File: src/rtl/fpc_pkg.sv
// Forbidden-pattern-code (FPC) constants and 4b<->5b code tables, shared by encode and decode sides.
// Latency: n/a (constants and pure combinational helper functions).
// Backpressure: n/a.
package fpc_pkg;

  localparam int FPC_IN_W   = 4;
  localparam int FPC_CODE_W = 5;

  // Entry n is the codeword for nibble n. No codeword contains 010 or 101,
  // so adjacent wires never switch in opposite directions within a code.
  localparam logic [15:0][FPC_CODE_W-1:0] FPC_ENC_TBL = {
    5'b11111,  // F
    5'b11110,  // E
    5'b11001,  // D
    5'b11100,  // C
    5'b10011,  // B
    5'b11000,  // A
    5'b10001,  // 9
    5'b10000,  // 8
    5'b01111,  // 7
    5'b01110,  // 6
    5'b00111,  // 5
    5'b01100,  // 4
    5'b00011,  // 3
    5'b00110,  // 2
    5'b00001,  // 1
    5'b00000   // 0
  };

  // Encode one nibble into its codeword.
  function automatic logic [FPC_CODE_W-1:0] fpc_encode(input logic [FPC_IN_W-1:0] nib);
    return FPC_ENC_TBL[nib];
  endfunction

  // Decode one codeword back to its nibble; codes outside the table decode to 0.
  function automatic logic [FPC_IN_W-1:0] fpc_decode(input logic [FPC_CODE_W-1:0] code);
    logic [FPC_IN_W-1:0] nib;
    nib = '0;
    for (int n = 0; n < 16; n++) begin
      if (FPC_ENC_TBL[n] == code) nib = FPC_IN_W'(n);
    end
    return nib;
  endfunction

endpackage

File: src/rtl/fpc_enc4.sv
// 4-bit nibble to 5-bit FPC codeword table encoder.
// Latency: purely combinational.
// Backpressure: none; output follows input.
module fpc_enc4
  import fpc_pkg::*;
(
  input  logic [FPC_IN_W-1:0]   i_nib,
  output logic [FPC_CODE_W-1:0] o_code
);

  assign o_code = fpc_encode(i_nib);

endmodule

File: src/rtl/fpc_enc_stream.sv
// Splits DATA_W-bit words into nibbles, FPC-encodes them and streams LANES codes per beat, nibble 0 first.
// Latency: word accepted at edge k gives first beat valid in cycle k+1; BEATS beats per word, zero bubbles back-to-back.
// Backpressure: out_ready low holds the current beat and stalls input; in_ready rises combinationally with out_ready on the last beat.
module fpc_enc_stream
  import fpc_pkg::*;
#(
  parameter int DATA_W = 16,
  parameter int LANES  = 2
) (
  input  logic                         clk,
  input  logic                         rst,
  input  logic [DATA_W-1:0]            in_data,
  input  logic                         in_valid,
  output logic                         in_ready,
  output logic [FPC_CODE_W*LANES-1:0]  out_code,
  output logic                         out_valid,
  input  logic                         out_ready,
  output logic                         out_last,
  output logic                         busy
);

  localparam int GROUPS = DATA_W / FPC_IN_W;
  localparam int BEATS  = (LANES > 0) ? GROUPS / LANES : 1;
  localparam int CNT_W  = (BEATS > 1) ? $clog2(BEATS) : 1;
  localparam int SR_W   = FPC_CODE_W * GROUPS;
  localparam int BEAT_W = FPC_CODE_W * LANES;

  if (LANES < 1 || DATA_W < 4 || (DATA_W % (FPC_IN_W * LANES)) != 0) begin : g_bad_cfg
    $error("fpc_enc_stream: DATA_W must be a non-zero multiple of 4*LANES");
  end

  logic [SR_W-1:0]  w_codes;
  logic [SR_W-1:0]  w_shift_nxt;
  logic             w_last;
  logic             w_accept;
  logic             w_xfer;

  logic [SR_W-1:0]  r_shift;
  logic [CNT_W-1:0] r_cnt;
  logic             r_vld;

  // One table encoder per nibble; the whole word is encoded in parallel at accept time.
  for (genvar g = 0; g < GROUPS; g++) begin : g_enc
    fpc_enc4 u_enc4 (
      .i_nib  (in_data[FPC_IN_W*g +: FPC_IN_W]),
      .o_code (w_codes[FPC_CODE_W*g +: FPC_CODE_W])
    );
  end

  // Next beat moves into the low lanes; a single-beat word has nothing left to shift in.
  if (BEATS > 1) begin : g_shift
    assign w_shift_nxt = {{BEAT_W{1'b0}}, r_shift[SR_W-1:BEAT_W]};
  end else begin : g_noshift
    assign w_shift_nxt = '0;
  end

  assign w_last    = r_vld && (r_cnt == CNT_W'(BEATS - 1));
  assign in_ready  = !rst && (!r_vld || (out_ready && w_last));
  assign w_accept  = in_valid && in_ready;
  assign w_xfer    = r_vld && out_ready;

  assign out_code  = r_shift[BEAT_W-1:0];
  assign out_valid = r_vld;
  assign out_last  = w_last;
  assign busy      = r_vld;

  // Load a fresh word, advance to the next beat on transfer, or retire the word after its last beat.
  always_ff @(posedge clk or posedge rst) begin
    if (rst) begin
      r_shift <= '0;
      r_cnt   <= '0;
      r_vld   <= 1'b0;
    end else if (w_accept) begin
      r_shift <= w_codes;
      r_cnt   <= '0;
      r_vld   <= 1'b1;
    end else if (w_xfer) begin
      r_shift <= w_shift_nxt;
      if (w_last) begin
        r_cnt <= '0;
        r_vld <= 1'b0;
      end else begin
        r_cnt <= r_cnt + CNT_W'(1);
      end
    end
  end

endmodule
File: config.mk
export PLATFORM = asap7
export DESIGN_NAME = fpc_enc_stream
export DESIGN_NICKNAME = d
export VERILOG_FILES = /design/src/rtl/fpc_pkg.sv /design/src/rtl/fpc_enc4.sv /design/src/rtl/fpc_enc_stream.sv
export SDC_FILE = /design/constraint.sdc
export NUM_CORES = 1
export LEC_CHECK = 0
export BUFFER_PORTS_ARGS = -buffer_cell BUFx2_ASAP7_75t_R
export CAP_MARGIN = 20
export CORE_UTILIZATION = 50
export CORNER = WC
export DETAILED_ROUTE_END_ITERATION = 16
export PLACE_DENSITY = 0.86
export SLEW_MARGIN = 30
export SYNTH_ARGS = -nofsm -noshare
export SYNTH_HDL_FRONTEND = slang
export SYNTH_SLANG_ARGS = --single-unit
File: constraint.sdc
# times in ps, capacitances in fF
create_clock -name clk -period 330 [get_ports clk]
set_clock_uncertainty 15 [all_clocks]
set_input_delay 16.5 -clock clk [delete_from_list [all_inputs] [get_ports clk]]
set_output_delay 16.5 -clock clk [all_outputs]
set_load 10 [all_outputs]
Yosys cells after proc, flatten, opt, wreduce, memory -nomap -nowiden. Memories as Yosys holds them, arrays and structs flattened. Index checks and enable logic that the tools add are counted.

Memory bits (read-only): 320. Logic and storage cells: 35. Register bits: 22. Output and inout bits: 14. Memories kept: 4. Bits of input ports: 20.

Magnitude comparators: 4. $add $sub $neg: 1. Multiplexer cells: 12. Reductions and logical operators: 11.

Memory list: (name not given) (words 16, width 5, read ports 1, clocked after Yosys merged registers in 0, wr ports 0, RTL line fpc_pkg.sv:32) `return FPC_ENC_TBL[nib];`; (name not given) (words 16, width 5, read ports 1, clocked after Yosys merged registers in 0, wr ports 0, RTL line fpc_pkg.sv:32); (name not given) (words 16, width 5, read ports 1, clocked after Yosys merged registers in 0, wr ports 0, RTL line fpc_pkg.sv:32); (name not given) (words 16, width 5, read ports 1, clocked after Yosys merged registers in 0, wr ports 0, RTL line fpc_pkg.sv:32).

Operator list (number): 2-to-1 mux 20 bit (2); less-than comparator 4 x 5 -> 1 bit, second input constant (4); 2-to-1 mux 5 bit (4); 2-to-1 mux 1 bit (6); logical AND 1 bit (5); nonzero test 2 bit (2); zero test 1 bit (2); AND reduction 2 bit (1); adder 1 bit, second input constant (1); logical OR 1 bit (1).

Longest topological paths before layout. Gate-level depths: netlist of run 1.

Word-level depth: 7. Gate-level depth with buffers: 6.

Cells and area by module. Synthesis of run 1 repeated with hierarchy kept, for this count alone.

Cell total of the unflattened synthesis: 188. Area total of the unflattened synthesis: 23.138 um^2.

Modules (own cells, without submodules): fpc_enc_stream (area each 18.590 um^2, cells each 136, instances 1); fpc_enc4 (area each 1.137 um^2, cells each 13, instances 4).

Least setup slack after synthesis of run 1. OpenSTA, ideal clock, no wires.

Kind: reg2reg. Start: reg r_vld (netlist: busy). End: reg r_shift[4]. Data required time: 280.3 ps. Stages on the path, launching flop included: 6. Setup slack: -13.4 ps. Arrival time: 293.7 ps. Setup time: 34.7 ps. Clock period less this slack: 343.4 ps. Path through: DFFASRHQNx1 INVx2 BUFx3 AO21x1 OA21x2 AO21x1.

Word-level cells in the longest chain between the ends: 6.

Ends and longest elaborated chain: start: declaration (RTL line fpc_enc_stream.sv:40) `logic r_vld;`; start signal: assignment (RTL line fpc_enc_stream.sv:72) `r_vld <= 1'b0;`; start signal: assignment (RTL line fpc_enc_stream.sv:76) `r_vld <= 1'b1;`; start signal: assignment (RTL line fpc_enc_stream.sv:81) `r_vld <= 1'b0;`; logical AND 1 bit (RTL line fpc_enc_stream.sv:57) `assign w_last = r_vld && (r_cnt == CNT_W'(BEATS - 1));`; logical AND 1 bit (RTL line fpc_enc_stream.sv:58) `assign in_ready = !rst && (!r_vld || (out_ready && w_last));`; logical OR 1 bit (RTL line fpc_enc_stream.sv:58); logical AND 1 bit (RTL line fpc_enc_stream.sv:58); logical AND 1 bit (RTL line fpc_enc_stream.sv:59) `assign w_accept = in_valid && in_ready;`; 2-to-1 mux 20 bit or nonzero test 2 bit (tied branches); end signal: assignment (RTL line fpc_enc_stream.sv:74) `r_shift <= w_codes;`; end signal: assignment (RTL line fpc_enc_stream.sv:78) `r_shift <= w_shift_nxt;`; end: declaration (RTL line fpc_enc_stream.sv:38) `logic [SR_W-1:0] r_shift;`.

Parallel ways exist; a longest one is shown, timed or not. A chain may end at the register's enable or synchronous reset.

Worst setup path in the final report of run 1.
Start: reg r_cnt. End: out in_ready.

Word-level cells in the longest chain between the ends: 4.

Ends and longest elaborated chain: start: declaration (RTL line fpc_enc_stream.sv:39) `logic [CNT_W-1:0] r_cnt;`; start signal: assignment (RTL line fpc_enc_stream.sv:83) `r_cnt <= r_cnt + CNT_W'(1);`; logical AND 1 bit (RTL line fpc_enc_stream.sv:57); logical AND 1 bit (RTL line fpc_enc_stream.sv:58); logical OR 1 bit (RTL line fpc_enc_stream.sv:58); logical AND 1 bit (RTL line fpc_enc_stream.sv:58); end: declaration (RTL line fpc_enc_stream.sv:14) `output logic in_ready,`.

Every way passes these cells.

==> out/metrics.yaml, run 1 <==
final_layout:
  utilization_pct: 73.0
  syn2layout_area_growth_pct: 37.8
  drive_above_1_share_pct: 45.5
  antenna_cells: 0
  fin_nets: 277
  stdcell_count: 301
clock_network:
  cts_tree: "built"
  clkSinkCount: 22
  path_clk_slew_ps: 55
  clk_latency_ps: 69
  cts_buffers: 3
  htreeDepth: 1
  clockBufferDepth: 2
  cts_root_buf: "BUFx2"
detailed_routing:
  vias_per_cell: 5.88
  wirelength_um: 404
  postRouteAntennaNets: 0
  firstDrtPassIters: 4
  num_vias: 1769
  drtIter0Drc: 52
  routedWlPerCell_um: 1.34
  drc: 0
floorplanning:
  row_count: 23
  initial_core_util_pct: 53.0
  fp.dieH_um: 8.53
  die_area_sq_um: 72.8
  die_w_um: 8.53
  core-area_sq_um: 40.2
  io_pins: 34
critical_path:
  crit_type: "flip-flop to primary output"
  cp_cell_sequence: "INVx1, AO21x2, BUFx6f, AND2x4, BUFx12f"
  slowest_stage: "DFFASRHQNx1"
  end_kind: "primary output"
  critPathBufInv: 3
  reg2reg_slack_ps: -5
  crit_path_start_kind: "flip-flop"
  cp_slowest_stage_delay_ps: 98
  worstPathArrival_ps: 312
  crit_fanout: 2
  worstPathRequired_ps: 299
  rr_startpoint: "r_cnt"
  rr_worst_depth: 6
  cp_top_family: "flip-flops"
  r2r-end: "r_shift[6]"
timing:
  fin_setup_tns_ps: -35.2
  layout_min_cycle_time_ps: 344
  tightest_slew_ps: 82.9
  max-slew-margin-rel_pct: 74.1
  setup_viol: 10
  rsz0062_at_grt: "true"
  setup_slack_ps: -13.8
  fin_crit_sh_pct: 104
  max_freq_mhz: 2910
  hold_slack_ps: 2.69
  finalHoldViolations: 0
  drv_slew: 0
logic_synthesis:
  ys_seq_area_share_pct: 39.1
  synth_top_area_share_pct: 39.1
  post-synth-top-area-cell: "DFFASRHQNx1"
  synth.avg_cell_area_sq_um: 0.127
  synth_seq_cells: 22
  synth_cell_types: 25
  syn-instance-count: 168
  synth_area_leaders: "DFFASRHQNx1 (39%), AO21x1 (8.6%), OA21x2 (8.1%), OAI21x1 (6.6%), INVx1 (5.5%)"
  yosysMostFrequentCell: "INVx1"
  synth_common_cells: "INVx1 (27), DFFASRHQNx1 (22), AO21x1 (21)"
  syn_area_sq_um: 21.3
  yosysWarnings: 1
  synth-async-reset-ratio_pct: 100
  synth_ff_type: "DFFASRHQNx1"
placed_design:
  io_buffers: 33
  place.gp.congestion: 0.518
  hpwl_um: 283
  placed_cells: 257
status:
  run_status: "finished, violations left"
  violations: "setup timing"
pwr:
  switching_share_pct: 44.5
  p_seq_share_pct: 26.9
  powerDensity_nw_per_um2: 14800
  clkPwrFrac_pct: 5.8
  p_int_uw: 241
  p_leak_uw: 0.285
  peakVddDrop_mv: 5.66
  switching_power_uw: 193
  p_comb_share_pct: 67.3
global_route:
  grt_pass1_wl_um: 678
  first_global_vias: 1672
  globalRouteTotalUtil_pct: 7.46
  grt_max_degree: 29
  grt_overflow_total: 0
hold_path:
  hp-class: "input pin to flip-flop"
  holdPathEnd: "r_shift[0]"
  hold_start: "in_data[0]"
  min_delay_path_depth: 4
run:
  maxCapViolations: 0
power by group through the flow:
| stage | combinational [uW] | clock [uW] | sequential, uW |
|---|---|---|---|
| global route | 302 | 27.0 | 118 |
| global placement | 247 | 0 | 119 |
| finish | 292 | 25.0 | 117 |
| floorplan | 225 | 0 | 119 |
| CTS | 283 | 25.0 | 117 |
| detailed placement | 248 | 0 | 120 |
cell families after synthesis:
family	Yosys count	synth area share, %
compound gates	69	34.7
buf+inv	51	14.6
simple gates	24	10.7
flops	22	39.1
xor+xnor	1	0.752
other cells	1	0.205
layout by cell type (no fill, tap or decap):
master	count
OA21x2	17
BUFx2	75
INVx3	1
NOR2x1	2
BUFx6f	3
TIEHIx1	22
AO32x1	8
OR2x2	1
NAND2x2	1
AO21x1	21
AND2x2	2
BUFx12f	4
OAI21x1	12
BUFx5	1
AO221x1	6
XNOR2x2	1
DFFASRHQNx1	22
AOI21x1	3
AO21x2	1
INVx1	27
AND2x4	3
INVx4	1
BUFx3	5
AND3x1	11
AOI211x1	1
NAND2x1	4
worst min-delay path, delay by kind of cell:
kind	cells	cell delay, ps
simple gates	1	23
buf+inv	2	54
compound gates	1	26
final cells by class:
class | instances | area (sq um)
fill | 211 | 10.8
multi-input combinational | 94 | 9.90
sequential | 22 | 8.34
timing repair buffer | 85 | 7.29
inverter | 29 | 1.34
tap | 46 | 1.34
tie | 22 | 0.962
clock buffer | 3 | 0.219
metal layers:
metal | vias up | track usage [%] | wire, um
M6 | 0 | 0 | 0
M5 | 0 | 2.85 | 18
M1 | 713 | - | -
M3 | 108 | 16.5 | 208
M7 | - | 0 | 0
M2 | 926 | 14.5 | 130
M4 | 22 | 2.48 | 47
flip-flops by register name (all words and copies together) (netlist names):
register	count
r_shift	20
busy	1
r_cnt	1
through the flow:
step	worst slack (ps)	power, uW	instance area (sq um)
final	-13.8	434	29.4
after detailed placement	11.2	368	25.2
after floorplan	-5.47	343	22.3
after CTS	-12.4	425	29.0
after global routing	-24.2	448	29.4
after global placement	14.2	366	25.2
worst max path at each step:
stage | start | end | slack, ps | depth (start not counted)
floorplan | busy | r_shift[16] | -5 | 5
global placement | busy | in_ready | 14 | 4
detailed placement | busy | r_shift[6] | 11 | 4
CTS | r_cnt | in_ready | -12 | 5
global route | r_cnt | in_ready | -24 | 5
finish | r_cnt | in_ready | -14 | 5
timing repair:
item | 4_1_cts | 5_1_grt
hold endpoints to repair | 41 | 0
hold buffers | 34 | 0
setup endpoints to repair | 3 | 22
cloned | 1 | 0
pin swaps | 1 | 1
resized for setup | 20 | 4
setup buffers | 3 | 3
(Power assumes the default switching activity.)
==> inputs of run 2 (changes only) <==
Settings changed: REMOVE_ABC_BUFFERS from default to 1.
==> out/metrics.yaml, run 2 (same netlist as run 1, synthesis figures left out) <==
timing:
  layout_min_cycle_time_ps: 356  # +12.3 ps
  max_freq_mhz: 2810  # -3.5%
  finalHoldViolations: 0  # unchanged
  drv_slew: 0  # unchanged
  setup_slack_ps: -26.1  # -12.3 ps
  setup_viol: 20  # +10
  max-slew-margin-rel_pct: 73.3  # -0.83 points
  fin_setup_tns_ps: -299  # -264 ps
  rsz0062_at_grt: "true"
  hold_slack_ps: 4.23  # +1.54 ps
  fin_crit_sh_pct: 108  # +3.7 points
  tightest_slew_ps: 85.5  # +2.66 ps
final_layout:
  drive_above_1_share_pct: 46.7  # +1.2 points
  fillCellCount: 173  # -18%
  syn2layout_area_growth_pct: 41.3
  mostFrequentLayoutCell: "BUFx2"
  mostFrequentLayoutCells: "BUFx2 (73), INVx1 (27), DFFASRHQNx1 (22), TIEHIx1 (22), AO21x1 (21)"
  final_area_sq_um: 30.1  # +2.5%
  largest_reg_flops: 20  # unchanged
  fin_nets: 278  # +0.36%
  regMostFlops: "r_shift"
  antenna_cells: 0  # unchanged
critical_path:
  end_kind: "flip-flop"
  worstPathRequired_ps: 359  # +61 ps
  crit_path_start_kind: "flip-flop"
  worstPathArrival_ps: 386  # +73 ps
  crit_type: "flip-flop to flip-flop"
  crit_fanout: 8  # +6
global_route:
  grt_max_degree: 29  # unchanged
  globalRouteTotalUtil_pct: 8.48  # +1.0 points
  grt_pass1_wl_um: 769  # +13%
  first_global_vias: 1764  # +5.5%
  grt_overflow_total: 0  # unchanged
placed_design:
  place.gp.congestion: 0.499  # -3.7%
  hpwl_um: 284  # about the same
  io_buffers: 33  # unchanged
  dp_slack_ps: -10.9  # -22.0 ps
  placement.cell_area_sq_um: 25.2  # about the same
clock_network:
  cts_tree: "built"
  cts_buffers: 3  # unchanged
  clkSinkCount: 22  # unchanged
  clk_latency_ps: 70  # about the same
  cts_root_buf: "BUFx2"
  clockBufferDepth: 2  # unchanged
  path_clk_slew_ps: 57  # +2 ps
  htreeDepth: 1  # unchanged
floorplanning:
  die_area_sq_um: 72.8  # unchanged
  row_count: 23  # unchanged
  initial_core_util_pct: 53.0  # unchanged
  die_w_um: 8.53  # unchanged
  core-area_sq_um: 40.2  # unchanged
  fp.dieH_um: 8.53  # unchanged
  io_pins: 34  # unchanged
run:
  maxCapViolations: 0  # unchanged
pwr:
  powerDensity_nw_per_um2: 15100  # +2.6%
  p_total_uw: 456  # +5.2%
  p_leak_uw: 0.302  # +5.9%
  peakVddDrop_mv: 6.34  # +12%
status:
  violations: "setup timing"
  run_status: "finished, violations left"
detailed_routing:
  drc: 0  # unchanged
  firstDrtPassIters: 3  # -1
  vias_per_cell: 6.08  # +3.5%
  num_vias: 1843  # +4.2%
  postRouteAntennaNets: 0  # unchanged
  wirelength_um: 483  # +20%
  drtIter0Drc: 59  # +13%
  routedWlPerCell_um: 1.59  # +19%
hold_path:
  hp-class: "input pin to flip-flop"
[run 2: where the power goes]
part           internal (uW)  total, uW  switching, uW
logic                    137        306            169
registers                103        117           13.9
clock network           15.3       33.4           18.1
[run 2: layout make-up]
cell class | count | area [sq um] | area share (%)
sequential | 22 | 8.34 | 27.7
tap | 46 | 1.34 | 4.45
tie | 22 | 0.962 | 3.19
inverter | 29 | 1.33 | 4.40
timing repair buffer | 86 | 7.70 | 25.5
multi-input combinational | 94 | 10.1 | 33.4
clock buffer | 4 | 0.394 | 1.31
[run 2: critical path, cell delays in order (launching register included)]
cell and delay [ps]:
DFFASRHQNx1 104, BUFx3 42, INVx3 19, BUFx6f 35, BUFx12f 29, AO21x1 27, OA21x2 32, AO21x1 26
[run 2: through the flow]
stage	std cells	util, %
2_1_floorplan	167	-
3_3_place_gp	257	62.6
3_5_place_dp	257	62.6
4_1_cts	303	74.1
5_1_grt	303	74.9
6_report	303	74.9
[run 2: worst paths after layout]
path | startpoint | end | slack (ps) | cells past startpoint
min in group asynchronous | rst | r_shift[4] | 18 | 5
worst min-delay path | in_data[0] | r_shift[0] | 4 | 4
worst max register to register | busy | r_shift[9] | -26 | 7
max in group asynchronous | rst | r_shift[3] | 245 | 5
worst max-delay path | busy | r_shift[9] | -26 | 7
worst min register to register | r_shift[17] | r_shift[17] | 89 | 2
[run 2: timing repair]
action	CTS	global route
setup buffers	8	0
hold buffers	35	0
endpoints found under the hold margin	41	0
pin swaps	6	1
resized for setup	27	4
endpoints found under the setup margin	21	24
[run 2: routing by layer]
metal	up-vias	global-route usage [%]	routed length, um
M7	-	0	0
M6	0	0	0
M5	0	3.22	23
M4	24	1.83	51
M3	149	18.5	251
M2	954	17.6	156
M1	716	-	-
==> inputs of run 3 (changes only) <==
Clock period 330 ps to 310 ps, I/O delays scaled along.
==> out/metrics.yaml, run 3 (same netlist as run 1, synthesis figures left out) <==
status:
  run_status: "finished, violations left"
  violations: "setup timing"
global_route:
  first_global_vias: 1758  # -0.34%
  grt_overflow_total: 0  # unchanged
  globalRouteTotalUtil_pct: 8.91  # +0.43 points
  grt_pass1_wl_um: 799  # +3.9%
  grt_max_degree: 29  # unchanged
critical_path:
  worstPathRequired_ps: 280  # -80 ps
  worstPathArrival_ps: 315  # -71 ps
  crit_type: "flip-flop to primary output"
  end_kind: "primary output"
  crit_path_start_kind: "flip-flop"
  crit_fanout: 2  # -6
final_layout:
  fillCellCount: 189  # +9.2%
  syn2layout_area_growth_pct: 41.0
  utilization_pct: 74.7  # -0.14 points
  regMostFlops: "r_shift"
  multi_input_area_sq_um: 10.0  # -0.58%
  antenna_cells: 0  # unchanged
  largest_reg_flops: 20  # unchanged
  drive_above_1_share_pct: 46.7  # about the same
  mostFrequentLayoutCell: "BUFx2"
  stdcell_count: 305  # +0.66%
  mostFrequentLayoutCells: "BUFx2 (74), INVx1 (27), DFFASRHQNx1 (22), TIEHIx1 (22), AO21x1 (21)"
  regArea_sq_um: 8.34  # unchanged
  fin_nets: 281  # +1.1%
run:
  maxCapViolations: 0  # unchanged
detailed_routing:
  routedLengthm2_um: 161  # +3.2%
  drc: 0  # unchanged
  drtIter0Drc: 85  # +44%
  firstDrtPassIters: 3  # unchanged
  postRouteAntennaNets: 0  # unchanged
  wirelength_um: 488  # +1.0%
  dr_wl_m3_um: 252  # +0.40%
  num_vias: 1902  # +3.2%
  routedWlPerCell_um: 1.60  # +0.37%
  wl_m4_um: 52  # +2.0%
  vias_per_cell: 6.24  # +2.5%
floorplanning:
  die_area_sq_um: 72.8  # unchanged
  die_w_um: 8.53  # unchanged
  fp.dieH_um: 8.53  # unchanged
  io_pins: 34  # unchanged
  row_count: 23  # unchanged
  core-area_sq_um: 40.2  # unchanged
  initial_core_util_pct: 53.0  # unchanged
clock_network:
  cts_buffers: 3  # unchanged
  clk_latency_ps: 69  # about the same
  clockBufferDepth: 2  # unchanged
  cts_tree: "built"
  htreeDepth: 1  # unchanged
  cts_root_buf: "BUFx2"
  path_clk_slew_ps: 55  # -2 ps
  clkSinkCount: 22  # unchanged
timing:
  tightest_slew_ps: 81.4  # -4.11 ps
  fin_crit_sh_pct: 111
  hold_slack_ps: 4.86  # +0.634 ps
  max-slew-margin-rel_pct: 74.6  # +1.3 points
  setup_slack_ps: -35.1  # -9.05 ps
  drv_slew: 0  # unchanged
  rsz0062_at_grt: "true"
  setup_viol: 26  # +30%
  layout_min_cycle_time_ps: 345
  finalHoldViolations: 0  # unchanged
  max_freq_mhz: 2900
placed_design:
  hpwl_um: 301  # +6.0%
  io_buffers: 33  # unchanged
  place.gp.congestion: 0.494  # -1.0%
  placed_cells: 256  # -0.39%
hold_path:
  hp-class: "input pin to flip-flop"
pwr:
  p_leak_uw: 0.300  # -0.73%
  powerDensity_nw_per_um2: 15900  # +4.8%
  peakVddDrop_mv: 6.35  # about the same
[run 3: critical path, cell delays in order, from the launching register on]
cell         delay [ps]
DFFASRHQNx1          99
INVx1                17
AO21x2               42
BUFx6f               28
AND2x4               28
BUFx12f              29
[run 3: final cells by class]
class	count	share of cell area, %
Multi-Input combinational cell	94	33.3
Sequential cell	22	27.7
Timing Repair Buffer	89	26.1
Inverter	29	4.46
Tap cell	46	4.46
Tie cell	22	3.20
Clock buffer	3	0.727
[run 3: worst paths after layout]
kind                                   from           to  slack (ps)  cells after the start
worst max-delay path                  r_cnt     in_ready         -35                      5
worst min-delay path             in_data[0]   r_shift[0]           5                      4
worst max register to register        r_cnt   r_shift[9]         -32                      6
worst min register to register  r_shift[18]  r_shift[18]          89                      2
max in group asynchronous               rst  r_shift[17]         225                      5
min in group asynchronous               rst   r_shift[1]          19                      5
[run 3: stage by stage]
stage / cell area, sq um / total power (uW) / setup slack (ps) / setup TNS (ps)
final: 30.1 / 477 / -35.1 / -616
after global routing: 30.1 / 491 / -47.3 / -867
after CTS: 30.0 / 473 / -34.2 / -511
after detailed placement: 25.1 / 392 / -33.5 / -358
after global placement: 25.1 / 389 / -25.3 / -221
after floorplan: 20.5 / 332 / -134 / -2355
[run 3: layer usage]
layer / global-route usage (%) / vias to the layer above / part of all wire (%)
M5: 3.04 / 0 / 4.1
M7: 0 / - / 0
M6: 0 / 0 / 0
M2: 19.4 / 1011 / 33
M4: 1.48 / 22 / 11
M1: - / 721 / -
M3: 19.3 / 148 / 52
[run 3: where the power goes]
part / switching, uW / internal, uW / total, uW
Sequential: 15.0 / 110 / 125
Clock: 18.7 / 7.87 / 26.6
Combinational: 181 / 145 / 326
[run 3: what timing repair did]
item,in CTS,in global routing
gates resized for setup,32,1
pin swaps,3,2
cloned,2,0
setup endpoints to repair,25,26
hold endpoints to repair,41,0
hold buffers,36,0
setup buffers,8,0
